<file path="config.mk">
export PLATFORM = asap7
export DESIGN_NAME = add_serial_ctrl
export DESIGN_NICKNAME = d
export VERILOG_FILES = /design/src/rtl/add_serial_ctrl.sv
export SDC_FILE = /design/constraint.sdc
export NUM_CORES = 1
export LEC_CHECK = 0
export ABC_AREA = 0
export BUFFER_PORTS_ARGS = -buffer_cell BUFx2_ASAP7_75t_R
export CAP_MARGIN = 25
export CORE_ASPECT_RATIO = 1.5
export CORE_MARGIN = 1
export CORE_UTILIZATION = 50
export CORNER = BC
export DETAILED_ROUTE_END_ITERATION = 10
export PLACE_DENSITY_LB_ADDON = 0.05
export SLEW_MARGIN = 20
export SYNTH_ARGS = -nofsm -noshare
export SYNTH_HDL_FRONTEND = slang
export SYNTH_SLANG_ARGS = --single-unit
export TNS_END_PERCENT = 100
</file>
<file path="constraint.sdc">
# times in ps, capacitances in fF
create_clock -name clk -period 330 [get_ports clk]
set_clock_uncertainty 20 [all_clocks]
set_input_delay 66 -clock clk [delete_from_list [all_inputs] [get_ports clk]]
set_output_delay 66 -clock clk [all_outputs]
set_load 2 [all_outputs]
</file>
<file path="src/rtl/add_serial_ctrl.sv">
// add_serial_ctrl: operand FIFO + scheduler + result collector in front of add_serial.
// Latency: push at edge P into an idle block -> add_en during P+1..P+2, res_valid at P+2+ADD_LAT.
// Backpressure: in_ready = !full; a held result (res_valid && !res_ready) blocks further issues.
// Optional statistics (op_count, ovf) are built only when ADD_SERIAL_CTRL_STATS_EN is defined.
module add_serial_ctrl #(
  parameter int DEPTH   = 4,
  parameter int ADD_LAT = 9
) (
  input  logic       clk,
  input  logic       rst,
  input  logic       in_valid,
  output logic       in_ready,
  input  logic [7:0] in_a,
  input  logic [7:0] in_b,
  output logic       add_en,
  output logic [7:0] add_a,
  output logic [7:0] add_b,
  input  logic [7:0] add_out,
  output logic       res_valid,
  input  logic       res_ready,
  output logic [7:0] res_data,
  output logic       busy
`ifdef ADD_SERIAL_CTRL_STATS_EN
  ,
  output logic [15:0] op_count,
  output logic        ovf
`endif
);

  localparam int AW = $clog2(DEPTH);
  localparam int LW = $clog2(ADD_LAT + 1);
  localparam logic [AW:0]   FULL_CNT = (AW + 1)'(DEPTH);
  localparam logic [LW-1:0] LAT_LOAD = LW'(ADD_LAT);
  localparam logic [LW-1:0] LAT_LAST = LW'(1);

  localparam logic [1:0] S_IDLE  = 2'd0;
  localparam logic [1:0] S_ISSUE = 2'd1;
  localparam logic [1:0] S_WAIT  = 2'd2;
  localparam logic [1:0] S_HOLD  = 2'd3;

  logic [1:0]    state;
  logic [LW-1:0] wait_cnt;
  logic [7:0]    mem_a [DEPTH];
  logic [7:0]    mem_b [DEPTH];
  logic [AW-1:0] wr_ptr;
  logic [AW-1:0] rd_ptr;
  logic [AW:0]   count;
  logic          push;
  logic          pop;
  logic          start;
  logic          capture;
  logic          handshake;

  // in_ready depends on occupancy alone, so no input can reach it combinationally.
  assign in_ready  = (count != FULL_CNT);
  assign push      = in_valid && in_ready;
  assign pop       = (state == S_ISSUE);
  assign start     = (state == S_IDLE) && (count != '0) && !res_valid;
  assign capture   = (state == S_WAIT) && (wait_cnt == LAT_LAST);
  assign handshake = (state == S_HOLD) && res_ready;
  assign add_en    = (state == S_ISSUE);
  assign busy      = (state != S_IDLE) || (count != '0);

  // Operand storage; contents need no reset since occupancy gates every read.
  always_ff @(posedge clk) begin
    if (push) begin
      mem_a[wr_ptr] <= in_a;
      mem_b[wr_ptr] <= in_b;
    end
  end

  // FIFO pointers and occupancy; simultaneous push and pop leave the count unchanged.
  always_ff @(posedge clk or negedge rst) begin
    if (!rst) begin
      wr_ptr <= '0;
      rd_ptr <= '0;
      count  <= '0;
    end else begin
      if (push) wr_ptr <= wr_ptr + 1'b1;
      if (pop)  rd_ptr <= rd_ptr + 1'b1;
      case ({push, pop})
        2'b10:   count <= count + 1'b1;
        2'b01:   count <= count - 1'b1;
        default: count <= count;
      endcase
    end
  end

  // Sequencer: issue one pair, wait the adder latency, hold the result until taken.
  always_ff @(posedge clk or negedge rst) begin
    if (!rst) begin
      state    <= S_IDLE;
      wait_cnt <= '0;
    end else begin
      case (state)
        S_IDLE: begin
          if (start) state <= S_ISSUE;
        end
        S_ISSUE: begin
          wait_cnt <= LAT_LOAD;
          state    <= S_WAIT;
        end
        S_WAIT: begin
          wait_cnt <= wait_cnt - 1'b1;
          if (capture) state <= S_HOLD;
        end
        default: begin
          if (res_ready) state <= S_IDLE;
        end
      endcase
    end
  end

  // Adder operands are latched only when entering ISSUE, so later pushes cannot disturb them.
  always_ff @(posedge clk or negedge rst) begin
    if (!rst) begin
      add_a <= '0;
      add_b <= '0;
    end else if (start) begin
      add_a <= mem_a[rd_ptr];
      add_b <= mem_b[rd_ptr];
    end
  end

  // Result register: res_data keeps its value after the handshake until the next capture.
  always_ff @(posedge clk or negedge rst) begin
    if (!rst) begin
      res_valid <= 1'b0;
      res_data  <= '0;
    end else begin
      if (capture) begin
        res_valid <= 1'b1;
        res_data  <= add_out;
      end else if (handshake) begin
        res_valid <= 1'b0;
      end
    end
  end

`ifdef ADD_SERIAL_CTRL_STATS_EN
  logic [8:0] sum_wide;
  assign sum_wide = {1'b0, add_a} + {1'b0, add_b};

  // Handshake counter (wraps naturally) and carry-out captured with each result.
  always_ff @(posedge clk or negedge rst) begin
    if (!rst) begin
      op_count <= '0;
      ovf      <= 1'b0;
    end else begin
      if (handshake) op_count <= op_count + 16'd1;
      if (capture)   ovf      <= sum_wide[8];
    end
  end
`endif

endmodule

</file>
---- Word-level counts from Yosys, hierarchy flattened ----
Memory sizes are Yosys's and may differ from the RTL's. A register that Yosys moved wholly into a read port is not among the register bits.
Cells that the tools add are included.
word-level totals
  register bits after elaboration ......... 22
  RAM bits ................................ 64
  bits of input ports ..................... 28
  output and inout bits ................... 28
  word-level logic and storage cells ...... 50
  memories ................................ 2
memories
  memory  words  width  read ports  clocked after Yosys merged registers in  write ports  line  source
  mem_a   4      8      1           1                                        1            43    logic [7:0] mem_a [DEPTH];
  mem_b   4      8      1           1                                        1            44    logic [7:0] mem_b [DEPTH];
cells by class
  add/sub/neg operators ................... 5
  equality and inequality tests ........... 9
  multiplexer cells ....................... 10
  reductions and logical operators ........ 17
operators with widths
  kind                                              number
  one-hot mux 4 bit (2 select lines)                1
  nonzero test 2 bit                                4
  == test 2 bit, second input constant              3
  2-to-1 mux 2 bit                                  3
  one-hot mux 2 bit (3 select lines)                1
  one-hot mux 3 bit (2 select lines)                1
  logical AND 1 bit                                 5
  adder 2 x 1 -> 2 bit, second input constant       2
  == test 2 x 1 -> 1 bit, second input constant     2
  == test 4 x 1 -> 1 bit, second input constant     1
  2-to-1 mux 1 bit                                  4
  != test 2 bit, second input constant              2
  nonzero test 4 bit                                1
  subtractor 4 x 1 -> 4 bit, second input constant  1
  adder 3 x 1 -> 3 bit, second input constant       1
  zero test 1 bit                                   3
  != test 3 bit, second input constant              1
  AND reduction 3 bit                               1
  nonzero test 3 bit                                1
  subtractor 3 x 1 -> 3 bit, second input constant  1
  zero test 2 bit                                   1
  logical OR 1 bit                                  1

---- Longest topological paths before layout ----
Gate-level depths: netlist of run 1.
  depth in word-level cells ............... 5
  gate-level depth with buffers ........... 6

---- Worst setup path after synthesis of run 1 ----
Ideal clock, no wire load.
  path type ............................... input to register
  start ................................... input port in_valid
  end ..................................... memory mem_a[2][0]
  setup time .............................. 15.0 ps
  arrival ................................. 172.3 ps
  required time ........................... 295.0 ps
  setup slack ............................. 122.7 ps
  cell stages on the path ................. 6
  buffers on the path ..................... 3
  path through ............................ BUFx3 -> OA211x2 -> BUFx6f -> NAND2x2 -> BUFx4f -> AO21x2
on the way
  word-level cells in the longest chain between the ends .. 3
RTL lines
  what                                    line  source
  start: declaration                      11    input logic in_valid,
  logical AND 1 bit                       56    assign push = in_valid && in_ready;
  2-to-1 mux 1 bit                        66    if (push) begin
  2-to-1 mux 1 bit (implied by the code)  67    mem_a[wr_ptr] <= in_a;
  end: declaration                        43
No other way between the ends.

---- Worst setup path after layout of run 1 ----
  start ................................... register state[1]
  end ..................................... output port add_en
on the way
  word-level cells in the longest chain between the ends .. 1
RTL lines
  what                      line  source
  start: declaration        41    logic [1:0] state;
  start signal: assignment  92    state <= S_IDLE;
  start signal: assignment  97    if (start) state <= S_ISSUE;
  start signal: assignment  101   state <= S_WAIT;
  == test 2 x 1 -> 1 bit    61    assign add_en = (state == S_ISSUE);
  end: declaration          15    output logic add_en,
No other way between the ends.

==> flow_metrics.tcl, run 1 <==
set metrics [dict create \
    run_status "finished clean" \
    dp_slack_ps 99.5 \
    cts_setup_buffers 0 \
    cts_resized 0 \
    num_vias 4525 \
    path_clk_slew_ps 23 \
    crit_path_start_kind "flop" \
    setup_viol 0 \
    wl_m2_um 475 \
    htree_levels 3 \
    ys_warn_count 1 \
    fmax_ghz 3.50 \
    cpMaxStageDelayCell "DFFASRHQNx1" \
    tns_ps 0 \
    power.density_nw_per_um2 32300 \
    synth_top_area_frac 0.266 \
    r2r_slack_ps 100 \
    fin_area_sq_um 77.8 \
    yosysMostFrequentCell "INVx1" \
    timing.hold.ws_ps 6.62 \
    clkLatencyLatePin_ps 49 \
    ys_top_cells_by_count "88 x INVx1, 64 x DFFHQNx1, 59 x AO21x1" \
    drtPass1Iterations 3 \
    gp_congestion 0.539 \
    io_buffers 55 \
    crit_arrival_ps 200 \
    leakagePower_uw 0.0412 \
    power.total_uw 2510 \
    ys_types 33 \
    netlist_instances 530 \
    ys.flop_type "DFFHQNx1" \
    insertedDiodeCount 0 \
    clock-root-buffer "BUFx4" \
    endpoint_kind "output pin" \
    die_area_sq_um 193 \
    syn_area_sq_um 70.1 \
    vias_per_cell 6.34 \
    ys_seq_area_frac 0.472 \
    worst-path-max-fanout 15 \
    wire_per_inst_um 1.76 \
    avgSynthCellArea_sq_um 0.132 \
    num_rows 53 \
    grt-ovfl-total 0 \
    wl_um 1260 \
    holdCritPathClass "in -> reg" \
    finalCriticalPeriod_ps 286 \
    cts_made_buffers 9 \
    synth.ff_latch_count 102 \
    hpwlAfterDp_um 896 \
    rsz0062_at_grt "false" \
    synth.area.top_cells "DFFHQNx1 27%, DFFASRHQNx1 21%, AO21x1 7.4%" \
    cp_num_buf_inv 2 \
    track_usage 0.0820 \
    slowest_delay_ps 81 \
    crit_required_ps 244 \
    fin_ws_ps 44.2 \
    fp.dieH_um 16.5 \
    core-area_sq_um 138 \
    worst_pin_slew_ps 138 \
    cts_tree "built" \
    ctsHoldBuffers 0 \
    grt_pass1_vias 4318 \
    clock_path_buffers 2 \
    dr_wl_m4_um 72 \
    initial_core_util 0.510 \
    die_w_um 11.7 \
    cts_sinks 102 \
    hold_viol 0 \
    cap_violations 0 \
    nNetsFinal 631 \
    grt_pass1_wl_um 2010 \
    drc_errors 0 \
    ant_nets 0 \
    critPathKind "reg -> out" \
    synthArstFlopShare 0.373 \
    yosysTopAreaCell "DFFHQNx1" \
    fin_crit_sh 0.866 \
    drtIter0Drc 101 \
    io_pins 56 \
    crit_family "flip-flops" \
    grt_max_degree 67 \
    route.m3.wl_um 666 \
    ir_worst_vdd_mv 9.38 \
    relSlewSlack 0.569 \
    drive_above_1_share 0.286 \
    crit_chain "NAND2x1 > INVx1 > BUFx2" \
    drv_slew 0 \
    syn_to_final_growth_pct 11.0 \
    place_area_sq_um 75.8 \
]
[flip-flops by register name, summed over array words and instances, names as in the netlist, 2 cells and up]
| signal | flops |
|---|---|
| wait_cnt | 4 |
| state | 2 |
| add_a | 8 |
| rd_ptr | 2 |
| res_data | 8 |
| mem_b | 32 |
| count | 3 |
| add_b | 8 |
| wr_ptr | 2 |
| mem_a | 32 |
[per-layer routing]
layer  up-vias  global-route usage  share of wire
M1        1838                   -              -
M2        2460               0.172           0.38
M3         181               0.181           0.53
M4          46              0.0177          0.057
M5           0              0.0266          0.033
M6           0                   0              0
M7           -                   0              0
[final timing paths]
path,endpoint,from,depth (start not counted)
max in group asynchronous,add_a[4],rst,1
hold / removal,res_data[4],add_out[4],2
setup / recovery,add_en,state[1],3
setup reg to reg,res_data[5],state[1],4
min in group asynchronous,state[1],rst,1
hold reg to reg,mem_a[1][5],mem_a[1][5],2
[layout make-up]
class	count	area, sq um
clock buffer	13	1.79
clock inverter	3	0.262
fill	779	59.7
inverter	89	3.91
multi-input combinational	304	29.6
sequential	102	33.1
tap	106	3.09
tie	38	1.66
timing repair buffer	59	4.42
[power breakdown]
part / internal, uW / switching (uW) / total, uW
Clock: 146 / 158 / 304
Sequential: 867 / 170 / 1040
Combinational: 609 / 561 / 1170
[through the flow]
stage,instances,util
2_1_floorplan,567,-
3_3_place_gp,698,0.551
3_5_place_dp,698,0.551
4_1_cts,714,0.566
5_1_grt,714,0.566
6_report,714,0.566
[logic make-up (layout without fill, tap and decap cells)]
group                     after synthesis  count (layout)  share of synthesized area
AOI/OAI and AO/OA                     148             148                      0.216
DFF                                   102             102                      0.472
buffers and inverters                 123             164                      0.105
and+or+nand+nor                       150             150                      0.193
other                                   1              38                   0.000624
xor gates and xnor gates                6               6                     0.0137
[cell usage in the layout, fill, tap and decap left out, drive strengths merged]
master,n
AND3,37
OAI21,1
AND2,6
AND4,4
INV,92
XNOR2,6
NOR2,35
OR5,1
DFFHQN,64
OA21,20
AOI211,1
DFFASRHQN,38
OR3,24
BUF,72
AOI21,8
AO32,1
AO211,1
OA211,37
OR2,2
TIEHI,38
NAND2,41
AO21,79
Note: power is estimated with default switching activity, not from simulation.
==> inputs of run 2 (changes only) <==
==> constraint.sdc (replaced) <==
# times in ps, capacitances in fF
create_clock -name clk -period 260 [get_ports clk]
set_clock_uncertainty 20 [all_clocks]
set_input_delay 0 -clock clk [delete_from_list [all_inputs] [get_ports clk]]
set_output_delay 0 -clock clk [all_outputs]
set_load 2 [all_outputs]
==> flow_metrics.tcl, run 2 (synthesis results as in run 1) <==
set metrics [dict create \
    vias_per_cell 5.96 \
    cts_tree "built" \
    track_usage 0.0941 \
    hpwlAfterDp_um 895 \
    endpoint_kind "flop" \
    layout_common_cells "218 x BUFx2, 88 x INVx1, 64 x DFFHQNx1" \
    slowest_delay_ps 62 \
    die_w_um 11.7 \
    cts_sinks 102 \
    worst_pin_slew_ps 128 \
    clkLatencyLatePin_ps 49 \
    crit_path_start_kind "flop" \
    grt_pass1_vias 5140 \
    reg_top3 "mem_a (32), mem_b (32)" \
    rsz0062_at_grt "false" \
    htree_levels 3 \
    drc_errors 0 \
    wire_per_inst_um 1.62 \
    fp.dieH_um 16.5 \
    initial_core_util 0.510 \
    grt-ovfl-total 0 \
    cpMaxStageDelayCell "DFFASRHQNx1" \
    fin_ws_ps 29.0 \
    syn_to_final_growth_pct 28.9 \
    num_rows 53 \
    ant_nets 0 \
    grt_max_degree 67 \
    relSlewSlack 0.599 \
    crit_chain "NAND2x2 > OA211x2 > BUFx6f > NOR2x1 > AO21x1 > BUFx2" \
    gp_congestion 0.519 \
    core-area_sq_um 138 \
    path_clk_slew_ps 24 \
    n_fill_cell 746 \
    cap_violations 0 \
    run_status "finished clean" \
    finalCriticalPeriod_ps 231 \
    grt_pass1_wl_um 2330 \
    drtPass1Iterations 4 \
    crit_arrival_ps 260 \
    insertedDiodeCount 0 \
    drive_above_1_share 0.439 \
    final_common_cell "BUFx2" \
    clock-root-buffer "BUFx4" \
    critPathKind "reg -> reg" \
    leakagePower_uw 0.0488 \
    cts_made_buffers 9 \
    ir_worst_vdd_mv 12.0 \
    dp_slack_ps 32.8 \
    cts_resized 0 \
    wl_um 1430 \
    setup_viol 0 \
    crit_required_ps 289 \
    cp_num_buf_inv 2 \
    drtIter0Drc 119 \
    tns_ps 0 \
    fin_crit_sh 0.889 \
    holdCritPathClass "in -> reg" \
    fmax_ghz 4.33 \
    clock_path_buffers 2 \
    drv_slew 0 \
    die_area_sq_um 193 \
    io_buffers 55 \
    worst-path-max-fanout 21 \
    hold_viol 0 \
    num_vias 5242 \
    power.density_nw_per_um2 37200 \
    crit_family "flip-flops" \
    nNetsFinal 797 \
    io_pins 56 \
]
==> run 2: repair_timing <==
| item | in CTS | in global routing |
|---|---|---|
| hold buffers | 144 | 18 |
| setup buffers | 0 | 0 |
| hold endpoints to repair | 118 | 8 |
==> run 2: through the flow <==
| stage | power (uW) | hold WS (ps) | utilization | instances | area, sq um |
|---|---|---|---|---|---|
| 5_1_grt | 3480 | -0.0402 | 0.657 | 880 | 90.4 |
| 6_report | 3360 | 0.982 | 0.657 | 880 | 90.4 |
| 2_1_floorplan | 2690 | -36.9 | - | 567 | 71.7 |
| 3_3_place_gp | 2840 | -4.81 | 0.556 | 702 | 76.5 |
| 4_1_cts | 3360 | -24.8 | 0.647 | 862 | 89.0 |
| 3_5_place_dp | 2860 | -4.78 | 0.556 | 702 | 76.5 |
==> run 2: final timing paths <==
| check | cells after the start | end | slack (ps) | start |
|---|---|---|---|---|
| worst max-delay path | 6 | mem_b[3][2] | 29 | count[0] |
| worst min-delay path | 7 | res_data[7] | 1 | add_out[7] |
| worst max register to register | 6 | mem_b[3][2] | 29 | count[0] |
| worst min register to register | 2 | mem_a[1][0] | 26 | mem_a[1][0] |
| max in group asynchronous | 6 | add_a[7] | 183 | rst |
| min in group asynchronous | 6 | wait_cnt[0] | 8 | rst |
==> run 2: layout make-up <==
| class | instances | area, sq um | area share |
|---|---|---|---|
| Timing Repair Buffer | 225 | 17.0 | 0.188 |
| Clock inverter | 5 | 0.598 | 0.00662 |
| Clock buffer | 11 | 1.43 | 0.0158 |
| Sequential cell | 102 | 33.1 | 0.366 |
| Tap cell | 106 | 3.09 | 0.0342 |
| Tie cell | 38 | 1.66 | 0.0184 |
| Inverter | 89 | 3.91 | 0.0432 |
| Multi-Input combinational cell | 304 | 29.6 | 0.328 |
==> run 2: where the power goes <==
part / internal (uW) / total, uW / leakage (uW) / switching [uW]
combinational: 921 / 1690 / 0.0328 / 769
sequential: 1100 / 1320 / 0.0145 / 218
clock: 150 / 355 / 0.00146 / 204
==> run 2: worst register-to-register path: stages, from the launching register on <==
cell	delay [ps]
DFFASRHQNx1	62
NAND2x2	27
OA211x2	45
BUFx6f	31
NOR2x1	18
AO21x1	16
BUFx2	13
==> run 2: routing by layer <==
metal	GRT usage	up-vias	wire, um
M1	-	2170	-
M2	0.189	2827	533
M3	0.219	210	770
M4	0.0215	35	86
M5	0.0233	0	37
M6	0	0	0
M7	0	-	0
==> inputs of run 3 (changes only) <==
--- a/config.mk
+++ b/config.mk
@@ -14,4 +14,5 @@
 export CORNER = BC
 export DETAILED_ROUTE_END_ITERATION = 10
+export GPL_TIMING_DRIVEN = 0
 export PLACE_DENSITY_LB_ADDON = 0.05
 export SLEW_MARGIN = 20
--- a/constraint.sdc
+++ b/constraint.sdc
@@ -4,3 +4,3 @@
 set_input_delay 0 -clock clk [delete_from_list [all_inputs] [get_ports clk]]
 set_output_delay 0 -clock clk [all_outputs]
-set_load 2 [all_outputs]
+set_load 5 [all_outputs]
==> flow_metrics.tcl, run 3 (synthesis results as in run 1) <==
set metrics [dict create \
    crit_arrival_ps 243 \
    hpwlAfterDp_um 1030 \
    nNetsFinal 821 \
    setup_viol 0 \
    fp.dieH_um 16.5 \
    leakagePower_uw 0.0507 \
    cpMaxStageDelayCell "DFFASRHQNx1" \
    path_clk_slew_ps 23 \
    htree_levels 3 \
    slowest_delay_ps 62 \
    clkLatencyLatePin_ps 50 \
    worst_pin_slew_ps 140 \
    cts_tree "built" \
    endpoint_kind "flop" \
    worst_r2r_endpoint "mem_a[3][0]" \
    reg_top3 "mem_a (32), mem_b (32)" \
    wire_per_inst_um 1.75 \
    rr_worst_depth 6 \
    drc_errors 0 \
    hold_viol 0 \
    crit_path_start_kind "flop" \
    power.density_nw_per_um2 38100 \
    clock_path_buffers 2 \
    grt-ovfl-total 0 \
    io_pins 56 \
    vias_per_cell 6.13 \
    dr_wl_m4_um 105 \
    num_rows 53 \
    insertedDiodeCount 0 \
    run_status "finished clean" \
    fin_util 0.670 \
    wl_m2_um 581 \
    drtIter0Drc 106 \
    die_area_sq_um 193 \
    drtPass1Iterations 3 \
    fin_crit_sh 0.849 \
    drv_slew 0 \
    track_usage 0.103 \
    syn_to_final_growth_pct 31.5 \
    cts_sinks 102 \
    holdCritPathClass "in -> async" \
    r2r_start "count[0]" \
    cts_made_buffers 9 \
    route.m3.wl_um 850 \
    rsz0062_at_grt "false" \
    timing.hold.ws_ps 0.757 \
    regArea_sq_um 33.1 \
    ir_worst_vdd_mv 9.80 \
    initial_core_util 0.510 \
    num_vias 5545 \
    io_buffers 54 \
    crit_chain "NAND2x2 > OA211x2 > BUFx4f > BUFx2 > AO21x1 > BUFx2" \
    drive_above_1_share 0.456 \
    cpMostUsedCell "BUFx2" \
    final_common_cell "BUFx2" \
    grt_pass1_vias 5351 \
    worst-path-max-fanout 10 \
    r2r_slack_ps 39 \
    die_w_um 11.7 \
    relSlewSlack 0.562 \
    layout_common_cells "229 x BUFx2, 88 x INVx1, 64 x DFFHQNx1" \
    crit_family "flip-flops" \
    wl_um 1580 \
    cp_num_buf_inv 3 \
    ant_nets 0 \
    cap_violations 0 \
    crit_required_ps 283 \
    grt_pass1_wl_um 2530 \
    power.total_uw 3510 \
    n_fill_cell 725 \
    clock-root-buffer "BUFx4" \
    cts_setup_buffers 0 \
    gp_congestion 0.537 \
    crit_start "count[0]" \
    multiInputGateArea_sq_um 29.6 \
    tns_ps 0 \
    finalCriticalPeriod_ps 221 \
    core-area_sq_um 138 \
    grt_max_degree 39 \
    critPathKind "reg -> reg" \
    fmax_ghz 4.53 \
]
==> run 3: layer usage <==
layer  vias up  share of wire  global-route usage
M1        2218              -                   -
M2        3043           0.37               0.215
M3         242           0.54               0.234
M4          42          0.066              0.0208
M5           0          0.028              0.0272
M6           0              0                   0
M7           -              0                   0
==> run 3: power breakdown <==
group,switching [uW],leakage [uW],internal (uW)
clock network,214,0.00132,125
logic,900,0.0348,963
registers,211,0.0145,1100
total,1330,0.0507,2190
==> run 3: stage by stage <==
step / worst slack [ps] / std cells / cell area, sq um
2_1_floorplan: 61.0 / 567 / 71.7
3_3_place_gp: 48.1 / 727 / 78.7
3_5_place_dp: 47.8 / 727 / 78.7
4_1_cts: 42.5 / 894 / 91.4
5_1_grt: 35.1 / 904 / 92.2
6_report: 39.2 / 904 / 92.2
==> run 3: worst reg2reg max path, stage delays in order, from the launching register on <==
cell and delay, ps:
DFFASRHQNx1 62, NAND2x2 27, OA211x2 26, BUFx4f 17
BUFx2 29, AO21x1 21, BUFx2 13
==> run 3: repair_timing <==
item / in CTS / in global routing
hold buffers: 151 / 10
hold endpoints to repair: 118 / 4
gates resized for setup: 0 / 0
==> run 3: how the worst max path moves through the flow <==
stage                             end  cells after the start
final                     mem_a[3][0]                      6
after global routing      mem_b[0][4]                      6
after CTS                 mem_a[3][0]                      6
after detailed placement  mem_b[1][0]                      6
after global placement    mem_b[1][5]                      6
after floorplan           mem_a[1][7]                      6
==> run 3: final cells by class <==
| cell class | count | area share |
|---|---|---|
| sequential | 102 | 0.359 |
| multi-input combinational | 304 | 0.321 |
| timing repair buffer | 215 | 0.170 |
| inverter | 89 | 0.0424 |
| buffer | 34 | 0.0376 |
| tap | 106 | 0.0335 |
| tie | 38 | 0.0180 |
| clock buffer | 10 | 0.0125 |
| clock inverter | 6 | 0.00585 |
